**config.mk**
```make
export PLATFORM = asap7
export DESIGN_NAME = int_square
export DESIGN_NICKNAME = d
export VERILOG_FILES = /design/src/rtl/int_square.sv
export SDC_FILE = /design/constraint.sdc
export NUM_CORES = 1
export LEC_CHECK = 0
export BUFFER_PORTS_ARGS = -buffer_cell BUFx2_ASAP7_75t_R
export CAP_MARGIN = 5
export CORE_MARGIN = 2
export CORE_UTILIZATION = 50
export CORNER = BC
export DETAILED_ROUTE_END_ITERATION = 16
export PLACE_DENSITY = 0.78
export RECOVER_POWER = 25
export SYNTH_ARGS = -nofsm -noshare
export SYNTH_HDL_FRONTEND = slang
export SYNTH_SLANG_ARGS = --single-unit
```
**constraint.sdc**
```tcl
# times in ps, capacitances in fF
create_clock -name clock -period 652 [get_ports clock]
set_input_delay 0 -clock clock [delete_from_list [all_inputs] [get_ports clock]]
set_output_delay 0 -clock clock [all_outputs]
set_load 0.5 [all_outputs]
```
**src/rtl/int_square.sv**
```systemverilog
// Multi-cycle shift-add squarer: result = value*value, one multiplier bit per cycle.
// Define INT_SQUARE_EARLY_TERM_EN to leave CALC as soon as the remaining multiplier bits are all zero.
module int_square #(
    parameter int WIDTH = 32
) (
    input  logic               clock,
    input  logic               reset,
    input  logic               start,
    input  logic [WIDTH-1:0]   value,
    output logic [2*WIDTH-1:0] result,
    output logic               done,
    output logic               busy
);

    localparam int CNT_W = $clog2(WIDTH) + 1;

    typedef enum logic [1:0] {
        IDLE,
        CALC,
        DONE
    } state_t;

    state_t               state_q;
    state_t               state_d;
    logic [2*WIDTH-1:0]   mcand_q;
    logic [2*WIDTH-1:0]   acc_q;
    logic [2*WIDTH-1:0]   acc_sum;
    logic [WIDTH-1:0]     mplier_q;
    logic [WIDTH-1:0]     mplier_shr;
    logic [CNT_W-1:0]     cnt_q;
    logic [2*WIDTH-1:0]   result_q;
    logic                 accept;
    logic                 last;

    // The partial product always fits: value < 2^WIDTH, so the square fits in 2*WIDTH bits.
    assign acc_sum    = mplier_q[0] ? (acc_q + mcand_q) : acc_q;
    assign mplier_shr = mplier_q >> 1;

`ifdef INT_SQUARE_EARLY_TERM_EN
    assign last = (cnt_q == CNT_W'(WIDTH - 1)) || (mplier_shr == '0);
`else
    assign last = (cnt_q == CNT_W'(WIDTH - 1));
`endif

    // NOTE: every signal written here gets a default first, so no path can infer a latch.
    always_comb begin
        state_d = state_q;
        accept  = 1'b0;
        unique case (state_q)
            IDLE, DONE: begin
                if (start) begin
                    accept  = 1'b1;
                    state_d = CALC;
                end
            end
            CALC: begin
                if (last) begin
                    state_d = DONE;
                end
            end
            default: state_d = IDLE;
        endcase
    end

    // NOTE: sequential state uses non-blocking assignments so all registers update together.
    always_ff @(posedge clock) begin
        if (!reset) begin
            state_q  <= IDLE;
            mcand_q  <= '0;
            mplier_q <= '0;
            acc_q    <= '0;
            cnt_q    <= '0;
            result_q <= '0;
        end else begin
            state_q <= state_d;
            if (accept) begin
                mcand_q  <= {{WIDTH{1'b0}}, value};
                mplier_q <= value;
                acc_q    <= '0;
                cnt_q    <= '0;
            end else if (state_q == CALC) begin
                acc_q    <= acc_sum;
                mcand_q  <= mcand_q << 1;
                mplier_q <= mplier_shr;
                cnt_q    <= cnt_q + CNT_W'(1);
                if (last) begin
                    result_q <= acc_sum;
                end
            end
        end
    end

    assign result = result_q;
    assign done   = (state_q == DONE);
    assign busy   = (state_q == CALC);

endmodule

```
# [Word-level counts from Yosys, hierarchy flattened]
# Index checks and enable logic that the tools add are counted.
[classes] eq_ne=5 n_reduce_logical=6 n_addsub=2 mux=10 bitwise=2
[ops] operator="$mux W32" count=4
[ops] operator="$add A64 B64 Y64" count=1
[ops] operator="$mux W64" count=1
[ops] operator="$add A6 B1 Y6 const B" count=1
[ops] operator="$eq A6 B5 Y1 const B" count=1
[ops] operator="$mux W2" count=2
[ops] operator="$pmux W2 S2" count=1
[ops] operator="$reduce_or A2 Y1" count=2
[ops] operator="$reduce_and A3 Y1" count=1
[ops] operator="$eq A2 B1 Y1 const B" count=1
[ops] operator="$eq A2 B2 Y1 const B" count=1
[ops] operator="$logic_not A2 Y1" count=1
[ops] operator="$mux W1" count=2
[ops] operator="$ne A2 B1 Y1 const B" count=1
[ops] operator="$ne A2 B2 Y1 const B" count=1
[ops] operator="$not A1 Y1" count=2
[ops] operator="$reduce_and A2 Y1" count=1
[ops] operator="$reduce_bool A2 Y1" count=1
[totals] elab_cells=32 out_inout_bits=66 register_bits=232 inputBits=35

# [Depth between registers and ports, before layout]
# Gate-level depths: netlist (run 1).
[depth] ltp_word=5 depth_mapped=12 ltp_nobuf=12

# [Least setup slack after synthesis (run 1)]
# Ideal clock, no wire load.
[synth_timing] path_type="register -> register" start="register acc_q[0]" end="register result_q[58], in the netlist result[58]" setup_slack_ps=316.6 setup_time_ps=15.3 synth_period_minus_slack_ps=335.4 arrival_time_ps=320.2 n_path_buf=0 t_required_ps=636.7 stages_incl_launch_ff=13 cell_sequence="DFFHQNx1 > NOR2x1 > FAx1 > MAJx2 > OA211x2 > OR4x1 > OAI21x1 > AO221x1 > AOI221x1 > OA211x2 > XOR2x2 > AND5x1 > AO221x2"
[synth_between] elab_chain_len=2
[synth_rtl] item="start, declared" line="26" source="logic [2*WIDTH-1:0] acc_q;"
[synth_rtl] item="start signal, assigned" line="82" source="acc_q <= acc_sum;"
[synth_rtl] item="$add A64 B64 Y64" line="36" source="assign acc_sum = mplier_q[0] ? (acc_q + mcand_q) : acc_q;"
[synth_rtl] item="$mux W64" line="36"
[synth_rtl] item="end signal, assigned" line="87" source="result_q <= acc_sum;"
[synth_rtl] item="end, declared" line="31" source="logic [2*WIDTH-1:0] result_q;"
# Every way passes these cells.
# A chain may end at the register's enable or synchronous reset.

# [Final worst setup path (run 1)]
[layout_timing] start="register state_q[1]" end="register acc_q[32]"
[layout_between] elab_chain_len=4 word_cells_on_any_way=6 cone_classes="2 x eq/ne; 1 x mux; 3 x reduce/logical"
[layout_rtl] item="start, declared" line="23" source="state_t state_q;"
[layout_rtl] item="start signal, assigned" line="75" source="state_q <= state_d;"
[layout_rtl] item="$eq A2 B2 Y1 or $logic_not A2 Y1 (tied branches)" line="49" source="unique case (state_q)"
[layout_rtl] item="$reduce_or A2 Y1" line="49"
[layout_rtl] item="$mux W1" line="49"
[layout_rtl] item="$reduce_or A2 Y1 (no source line)"
# Several ways; a longest one is shown, not always the timed one.

==> summary.md, run 1 <==
| Metric | Value |
|---|---|
| Critical path peak fanout | 89 |
| Top library cells by usage in the layout, fill and taps aside | BUFx2_ASAP7_75t_R, DFFHQNx1_ASAP7_75t_R, INVx1_ASAP7_75t_R |
| Register clock-pin slew on the reported worst setup and hold paths | 16 ps |
| Worst r2r src | state_q[1] |
| Hold Path Stages | 6 |
| Hpwl dp | 4390 µm |
| Clock buffer depth | 3 |
| Sequential-to-total area share from yosys stat | 0.261 |
| Sink of the worst hold path | mcand_q[13] |
| Register bit total from synthesis | 232 |
| Cell depth of the worst flop-to-flop path | 6 |
| Cell area after synthesis | 259 µm² |
| Antenna viol nets, final | 0 |
| Setup Skew | 7.94 ps |
| # diodes | 0 |
| Area of the die | 715 µm² |
| Top cells by area, synth | DFFHQNx1_ASAP7_75t_R, OA21x2_ASAP7_75t_R, XNOR2x2_ASAP7_75t_R, AND3x1_ASAP7_75t_R, BUFx2_ASAP7_75t_R |
| Via count | 20400 |
| Total power | 1.31 mW |
| Finish-stage setup viols | 0 |
| Power density over the cells | 4730 nW/µm² |
| Congestion Overflow GR | 0 |
| Unrepaired setup endpoints after global routing | no |
| Effective utilization at floorplan | 0.509 |
| Syn. warnings | 1 |
| Net count after synthesis | 2188 |
| Worst slew margin | 0.0352 |
| Die H | 26.7 µm |
| Data arrival time at the worst-slack endpoint | 553 ps |
| Total of max-cap violations | 0 |
| Ports | 101 |
| Wire length on M4 | 816 µm |
| Area growth syn-to-layout | 6.66% |
| Number of global-route vias before repair | 17500 |
| M3 WL post-DR | 2910 µm |
| Worst-case hold slack | 2.84 ps |
| Pin count of the biggest net entering global routing | 123 |
| Final worst path period share | 0.761 |
| Last weighted congestion value of the routability-driven placer | 0.629 |
| Worst Hold Launch | value[13] |
| TritonCTS Buffers | 15 |
| Leakage power | 192 nW |
| Post-cts gate resize count | 0 |
| DR pass1 iterations | 6 |
| Critical path type | register to register |
| Number of violations reported at the end of detailed-routing iteration 0 | 674 |
| Wire length the detailed router placed on M2 | 2330 µm |
| Post-route cell area | 276 µm² |
| X dimension of the die | 26.7 µm |
| Inst Count DP | 2245 |
| Placed Area | 259 µm² |
| Wirelength, routed | 6160 µm |
| Worst min-delay path class | primary input to register |
| CTS Hold Bufs | 145 |
| Most common cell after layout, fill and taps aside | BUFx2_ASAP7_75t_R |
| Share of flip-flops with an asynchronous set or reset | 0 |
| Proportion of netlist area held by the largest area contributor | 0.261 |
| Setup Slack @ Placement | 296 ps |
| Peak supply drop | 3.08 mV |
| Data required time of the worst path | 709 ps |
| Final Slew Violations | 0 |
| Total global-route track usage | 0.0999 |
| Average via count per standard cell | 8.44 |
| First-pass GRT wire length | 9400 µm |
| Count of unique library cells instantiated by Yosys | 45 |
| TritonCTS clock tree | done |
| Non-Filler Instances | 2418 |
| Setup slack of the worst register-to-register path | 156 ps |
| Final critical path time including I/O delays and setup | 496 ps |
| Root Buffer Master | BUFx8_ASAP7_75t_R |
| DRC | 0 |
| Hold Vio Cnt, Final | 0 |
| Post-layout nets | 2279 |
| H-tree lvl count | 1 |
| Synthesized instance count | 2152 |
| Final Util | 0.543 |
| Std-Cell Core Area | 508 µm² |
| Skew-Pair Late Insertion Delay | 67 ps |
| Critical path launch point type | register |
| Sum Neg Setup Slack | 0 ps |
| Post-route worst setup slack | 156 ps |
| Reg2Reg Capture Point | acc_q[32] |
| Fmax achieved | 2.02 GHz |
| Syn_area_per_cell | 0.120 µm² |
| Result of the run | finished clean |
| Std cell rows | 83 |
| Cell taking the most area after synthesis | DFFHQNx1_ASAP7_75t_R |
| # port buffers | 100 |
| Most instantiated flip-flop cell in the synthesis netlist | DFFHQNx1_ASAP7_75t_R |
| Wire length per cell | 2.55 µm |
| Kind of capture point of the worst setup path | register |
| Measured slew at the worst slew-check pin | 309 ps |
| Fraction of final layout cells with drive strength greater than 1 | 0.429 |
| Clock sink count | 232 |
| Setup repair bufs after CTS | 0 |
[where the power goes]
| part | internal (mW) | switching [mW] |
|---|---|---|
| Clock | 0.255 | 0.210 |
| Sequential | 0.563 | 0.0332 |
| Combinational | 0.120 | 0.125 |
| Total | 0.938 | 0.368 |
[critical path, cell delays in order (launching register included)]
cell                  delay [ps]
DFFHQNx1_ASAP7_75t_R          57
NAND2x1_ASAP7_75t_R          126
BUFx2_ASAP7_75t_R             74
BUFx2_ASAP7_75t_R             92
OR3x1_ASAP7_75t_R             28
XOR2x2_ASAP7_75t_R            25
AND2x2_ASAP7_75t_R            14
[Yosys cell counts, types with 69 or more instances]
| master | n |
|---|---|
| DFFHQNx1_ASAP7_75t_R | 232 |
| OA211x2_ASAP7_75t_R | 93 |
| BUFx2_ASAP7_75t_R | 182 |
| XOR2x2_ASAP7_75t_R | 69 |
| XNOR2x2_ASAP7_75t_R | 100 |
| AND3x1_ASAP7_75t_R | 156 |
| INVx1_ASAP7_75t_R | 227 |
| OR3x1_ASAP7_75t_R | 72 |
| NAND2x1_ASAP7_75t_R | 141 |
| AND2x2_ASAP7_75t_R | 129 |
| OA21x2_ASAP7_75t_R | 164 |
| AO21x1_ASAP7_75t_R | 73 |
[worst max-delay path by stage]
stage	end	slack (ps)	startpoint
floorplan	result[58]	317	acc_q[0]
global placement	result[38]	293	state_q[1]
detailed placement	mcand_q[42]	296	state_q[0]
CTS	mplier_q[29]	274	state_q[1]
global route	mplier_q[26]	149	state_q[1]
finish	acc_q[32]	156	state_q[1]
[kinds of logic after synthesis]
group	after synthesis	share of synthesized area
flops	232	0.261
fa+ha+maj	35	0.0180
simple gates	715	0.253
xor+xnor	171	0.106
buf+inv	411	0.0906
compound gates	588	0.271
[layout make-up]
class                   instances  area (µm²)
flip-flops and latches        232        67.7
multi-input cells            1509         168
clock inverters                 4       0.685
inverters                     227        9.97
repair buffers                258        19.3
clock buffers                  22        5.82
fillers                      2445         232
well taps                     166        4.84
[sequential cells by signal, indices dropped and copies added, names as in the netlist]
signal,flops
acc_q,64
mplier_q,32
result,64
mcand_q,64
cnt_q,6
state_q,2
[routing by layer]
metal,share of wire,GRT usage
M7,0,0
M6,0,0
M5,0.016,0.0104
M4,0.13,0.0290
M3,0.47,0.197
M2,0.38,0.247
No activity file was read; power rests on OpenSTA's default activity.
==> inputs of run 2 (changes only) <==
--- a/config.mk
+++ b/config.mk
@@ -11,7 +11,7 @@
 export CORE_UTILIZATION = 50
 export CORNER = BC
 export DETAILED_ROUTE_END_ITERATION = 16
-export PLACE_DENSITY = 0.78
+export PLACE_DENSITY = 0.81
 export RECOVER_POWER = 25
 export SYNTH_ARGS = -nofsm -noshare
 export SYNTH_HDL_FRONTEND = slang
==> constraint.sdc (replaced) <==
# times in ps, capacitances in fF
create_clock -name clock -period 425 [get_ports clock]
set_input_delay 0 -clock clock [delete_from_list [all_inputs] [get_ports clock]]
set_output_delay 0 -clock clock [all_outputs]
set_load 0.5 [all_outputs]
==> run 2 against run 1 <==
Routed wire length is 2.4% higher. Flip-flop and latch count stayed put. Power is 55% higher. Largest power group unchanged. Maximum frequency is 39% higher. Clock-buffer cell count is 2 lower.
==> summary.md, run 2 (same netlist as run 1, synthesis figures left out) <==
| Metric | Value |
|---|---|
| Total power | 2.02 mW |
| Data arrival time at the worst-slack endpoint | 413 ps |
| Critical path type | register to register |
| Slowest Stage Delay on Critical Path | 48 ps |
| # port buffers | 100 |
| Ports | 101 |
| Congestion Overflow GR | 0 |
| Wire length per cell | 2.61 µm |
| First-pass GRT wire length | 9600 µm |
| Worst min-delay path class | primary input to register |
| M3 WL post-DR | 3080 µm |
| Hold Vio Cnt, Final | 0 |
| DR pass1 iterations | 6 |
| Leakage power | 193 nW |
| Filler Cell Count | 2390 |
| Critical path peak fanout | 4 |
| Skew-Pair Late Insertion Delay | 68 ps |
| Final Slew Violations | 0 |
| Antenna viol nets, final | 0 |
| Most common cell after layout, fill and taps aside | BUFx2_ASAP7_75t_R |
| Post-layout nets | 2285 |
| Die H | 26.7 µm |
| Multi-input logic area | 168 µm² |
| Finish-stage setup viols | 0 |
| Result of the run | finished clean |
| Measured slew at the worst slew-check pin | 205 ps |
| Fmax achieved | 2.80 GHz |
| Clock buffer depth | 3 |
| Data required time of the worst path | 481 ps |
| TritonCTS Buffers | 15 |
| Total of max-cap violations | 0 |
| Via count | 20400 |
| Wire length the detailed router placed on M2 | 2240 µm |
| Wirelength, routed | 6310 µm |
| M3 global-route usage | 0.211 |
| Global-route layer with the greatest usage | M2 |
| Fraction of final layout cells with drive strength greater than 1 | 0.431 |
| Sequence of cells on the critical path | NOR2x1, FAx1, MAJx2, OA211x2, OR4x1, OA221x2, OAI21x1, AOI21x1, OA21x2, XOR2x2, AND5x1, OR3x1 |
| TritonCTS clock tree | done |
| Root Buffer Master | BUFx8_ASAP7_75t_R |
| Top library cells by usage in the layout, fill and taps aside | BUFx2_ASAP7_75t_R, DFFHQNx1_ASAP7_75t_R, INVx1_ASAP7_75t_R |
| Setup Skew | 7.59 ps |
| X dimension of the die | 26.7 µm |
| Final worst path period share | 0.839 |
| Setup repair bufs after CTS | 0 |
| Number of violations reported at the end of detailed-routing iteration 0 | 688 |
| DRC | 0 |
| Number of global-route vias before repair | 18000 |
| Power density over the cells | 7290 nW/µm² |
| Crit path buf inv count | 0 |
| Global-route track usage on M2 | 0.242 |
| Kind of capture point of the worst setup path | register |
| Average via count per standard cell | 8.42 |
| Effective utilization at floorplan | 0.509 |
| Critical path launch point type | register |
| Last weighted congestion value of the routability-driven placer | 0.634 |
| GR Layer Usage M4 | 0.0284 |
| Final critical path time including I/O delays and setup | 357 ps |
| Hpwl dp | 4490 µm |
| Register clock-pin slew on the reported worst setup and hold paths | 14 ps |
| Clock sink count | 232 |
| Delay-heaviest family, CP | compound AO/OA/AOI/OAI gates |
| Std cell rows | 83 |
| Pin count of the biggest net entering global routing | 77 |
| Critical-path top delay cell | DFFHQNx1_ASAP7_75t_R |
| Worst slew margin | 0.358 |
| Wire length on M4 | 891 µm |
| Register area | 67.7 µm² |
| Sum Neg Setup Slack | 0 ps |
| # diodes | 0 |
| Peak supply drop | 4.01 mV |
| H-tree lvl count | 1 |
| Area of the die | 715 µm² |
| Unrepaired setup endpoints after global routing | no |
| Total global-route track usage | 0.102 |
| Area growth syn-to-layout | 7.01% |
| Std-Cell Core Area | 508 µm² |
==> run 2: worst register-to-register path, delay by kind of cell (launching register included) <==
kind | cells | stage delay, ps
xor gates and xnor gates | 1 | 28
DFF | 1 | 48
adders and majority gates | 2 | 50
and+or+nand+nor | 4 | 95
AOI/OAI and AO/OA | 5 | 125
==> run 2: through the flow <==
stage	utilization	std cells	hold slack, ps	area, µm²	worst slack (ps)
6_report	0.545	2423	2.89	277	68.4
5_1_grt	0.545	2423	1.06	277	62.5
4_1_cts	0.545	2423	0.0691	277	74.0
3_5_place_dp	0.511	2254	32.2	260	70.4
3_3_place_gp	0.511	2254	31.6	260	77.2
2_1_floorplan	-	2152	17.7	259	89.6
==> run 2: layout make-up <==
type,count,area share
clock buffer,20,0.0206
clock inverter,5,0.00332
inverter,227,0.0360
multi-input combinational,1509,0.606
sequential,232,0.244
tap,166,0.0175
timing repair buffer,264,0.0722
==> run 2: routing by layer <==
layer,vias up,part of all wire
M1,7690,-
M2,11000,0.35
M3,1582,0.49
M4,105,0.14
M5,0,0.015
M6,0,0
M7,-,0
==> run 2: path summary, 6_finish.rpt <==
check	startpoint	end	slack [ps]	depth (start not counted)
worst max-delay path	mcand_q[0]	result[44]	68	12
worst max register to register	mcand_q[0]	result[44]	68	12
worst min register to register	result[31]	result[31]	46	2
worst min-delay path	start	acc_q[51]	3	4
==> run 2: power by group <==
part / total [mW] / internal (mW) / switching, mW
Sequential: 0.915 / 0.864 / 0.0506
Combinational: 0.376 / 0.182 / 0.194
Clock: 0.729 / 0.393 / 0.336
==> run 2: repair_timing <==
| item | in CTS | in global routing |
|---|---|---|
| hold endpoints to repair | 76 | 0 |
| resized for setup | 0 | 0 |
| endpoints found under the setup margin | 0 | 0 |
| hold buffers | 144 | 0 |
==> inputs of run 3 (changes only) <==
==> constraint.sdc (replaced) <==
# times in ps, capacitances in fF
create_clock -name clock -period 326 [get_ports clock]
set_input_delay 0 -clock clock [delete_from_list [all_inputs] [get_ports clock]]
set_output_delay 0 -clock clock [all_outputs]
set_load 0.5 [all_outputs]
==> run 3 against run 2 <==
Routed wire length up 5.0%. Global-route usage up 0.56 points. Die area unchanged. Critical path depth unchanged. Cell count up 7.1%. First-iteration DRC count down 7.6%. Flip-flop and latch count unchanged. Design area up 5.2%. The flow now finishes with violations (setup timing). Via count up 5.3%. Maximum frequency up 5.8%.
==> summary.md, run 3 (same netlist as run 1, synthesis figures left out) <==
| Metric | Value |
|---|---|
| Result of the run | finished with violations |
| Violated checks | setup timing |
| Power density over the cells | 9000 nW/µm² |
| Register clock-pin slew on the reported worst setup and hold paths | 14 ps |
| Post-route cell area | 291 µm² |
| # diodes | 0 |
| Die H | 26.7 µm |
| Setup Slack @ Placement | -10.3 ps |
| Hold Vio Cnt, Final | 0 |
| Number of violations reported at the end of detailed-routing iteration 0 | 636 |
| Std-Cell Core Area | 508 µm² |
| Slowest Stage Delay on Critical Path | 42 ps |
| Clock sink count | 232 |
| Via count | 21500 |
| Effective utilization at floorplan | 0.509 |
| Worst min-delay path class | primary input to register |
| Pin count of the biggest net entering global routing | 99 |
| Setup Skew | 9.11 ps |
| Std cell rows | 83 |
| Final Util | 0.573 |
| X dimension of the die | 26.7 µm |
| Final critical path time including I/O delays and setup | 337 ps |
| Worst slew margin | 0.347 |
| Crit path buf inv count | 1 |
| Sum Neg Setup Slack | -94.0 ps |
| Congestion Overflow GR | 0 |
| Filler Cell Count | 2312 |
| Delay-heaviest family, CP | compound AO/OA/AOI/OAI gates |
| Area of the die | 715 µm² |
| Most common cell after layout, fill and taps aside | BUFx2_ASAP7_75t_R |
| Top library cells by usage in the layout, fill and taps aside | BUFx2_ASAP7_75t_R, DFFHQNx1_ASAP7_75t_R, INVx1_ASAP7_75t_R |
| Number of global-route vias before repair | 18900 |
| Fmax achieved | 2.97 GHz |
| Data required time of the worst path | 382 ps |
| Peak supply drop | 4.98 mV |
| Critical-path top delay cell | DFFHQNx1_ASAP7_75t_R |
| Total power | 2.62 mW |
| Non-Filler Instances | 2595 |
| Wire length per cell | 2.55 µm |
| Critical path origin | mcand_q[1] |
| Finish-stage setup viols | 17 |
| Measured slew at the worst slew-check pin | 209 ps |
| Leakage power | 211 nW |
| Critical path launch point type | register |
| Critical path type | register to register |
| Average via count per standard cell | 8.27 |
| Post-route worst setup slack | -11.2 ps |
| Ports | 101 |
| Hpwl dp | 4730 µm |
| Final Slew Violations | 0 |
| TritonCTS clock tree | done |
| DRC | 0 |
| Data arrival time at the worst-slack endpoint | 393 ps |
| Total global-route track usage | 0.108 |
| Last weighted congestion value of the routability-driven placer | 0.633 |
| Unrepaired setup endpoints after global routing | yes |
| Dominant cell type by count on the critical path | OA211x2_ASAP7_75t_R |
| Area growth syn-to-layout | 12.5% |
| Worst-case hold slack | 4.62 ps |
| Root Buffer Master | BUFx8_ASAP7_75t_R |
| Sequence of cells on the critical path | INVx2, FAx1, MAJx2, OA211x2, OR4x1, OA211x2, OAI22x1, AOI221x1, OA21x2, XOR2x2, AND5x1, OR3x1 |
| Critical path peak fanout | 3 |
| Skew-Pair Late Insertion Delay | 70 ps |
| Clock buffer depth | 3 |
| DR pass1 iterations | 5 |
| First-pass GRT wire length | 10000 µm |
| Total of max-cap violations | 0 |
| Wirelength, routed | 6630 µm |
| H-tree lvl count | 1 |
| Antenna viol nets, final | 0 |
| Inst Count DP | 2371 |
| Post-layout nets | 2458 |
| Fraction of final layout cells with drive strength greater than 1 | 0.473 |
| Placed Area | 270 µm² |
| # port buffers | 100 |
| TritonCTS Buffers | 15 |
| Worst Hold Launch | value[0] |
| Kind of capture point of the worst setup path | register |
| Final worst path period share | 1.03 |
| Worst r2r src | mcand_q[1] |
## run 3: worst paths after layout
path	endpoint	slack (ps)	cells past startpoint
worst max register to register	result[54]	-11	12
worst max-delay path	result[54]	-11	12
worst min register to register	result[19]	46	2
worst min-delay path	mplier_q[0]	5	6
## run 3: area by class of cell
| type | instances | area (µm²) | share of cell area |
|---|---|---|---|
| tap | 166 | 4.84 | 0.0166 |
| multi-input combinational | 1509 | 168 | 0.577 |
| clock inverter | 7 | 1.47 | 0.00506 |
| inverter | 227 | 10.0 | 0.0343 |
| clock buffer | 17 | 4.84 | 0.0166 |
| timing repair buffer | 437 | 34.5 | 0.118 |
| sequential | 232 | 67.7 | 0.232 |
## run 3: where the power goes
part | internal, mW | leakage (nW) | switching, mW
Clock | 0.442 | 5.58 | 0.443
Sequential | 1.13 | 38.1 | 0.0400
Combinational | 0.273 | 168 | 0.295
Total | 1.84 | 211 | 0.778
## run 3: repair_timing
action | in CTS | in global routing
cloned | 0 | 0
setup buffers | 4 | 4
setup endpoints to repair | 17 | 38
gates resized for setup | 1 | 5
endpoints found under the hold margin | 93 | 0
hold buffers | 192 | 0
pin swaps | 26 | 23
## run 3: per-layer routing
layer / vias to the layer above / global-route usage / wire (µm)
M1: 8034 / - / -
M2: 11600 / 0.250 / 2320
M3: 1649 / 0.226 / 3280
M4: 159 / 0.0287 / 882
M5: 0 / 0.0154 / 146
M6: 0 / 0 / 0
M7: - / 0 / 0
## run 3: worst reg2reg max path: stages (launching register included)
cell and delay [ps]:
DFFHQNx1_ASAP7_75t_R 42, INVx2_ASAP7_75t_R 13, FAx1_ASAP7_75t_R 21, MAJx2_ASAP7_75t_R 25, OA211x2_ASAP7_75t_R 25, OR4x1_ASAP7_75t_R 27
OA211x2_ASAP7_75t_R 30, OAI22x1_ASAP7_75t_R 18, AOI221x1_ASAP7_75t_R 29, OA21x2_ASAP7_75t_R 26, XOR2x2_ASAP7_75t_R 26, AND5x1_ASAP7_75t_R 30
OR3x1_ASAP7_75t_R 12
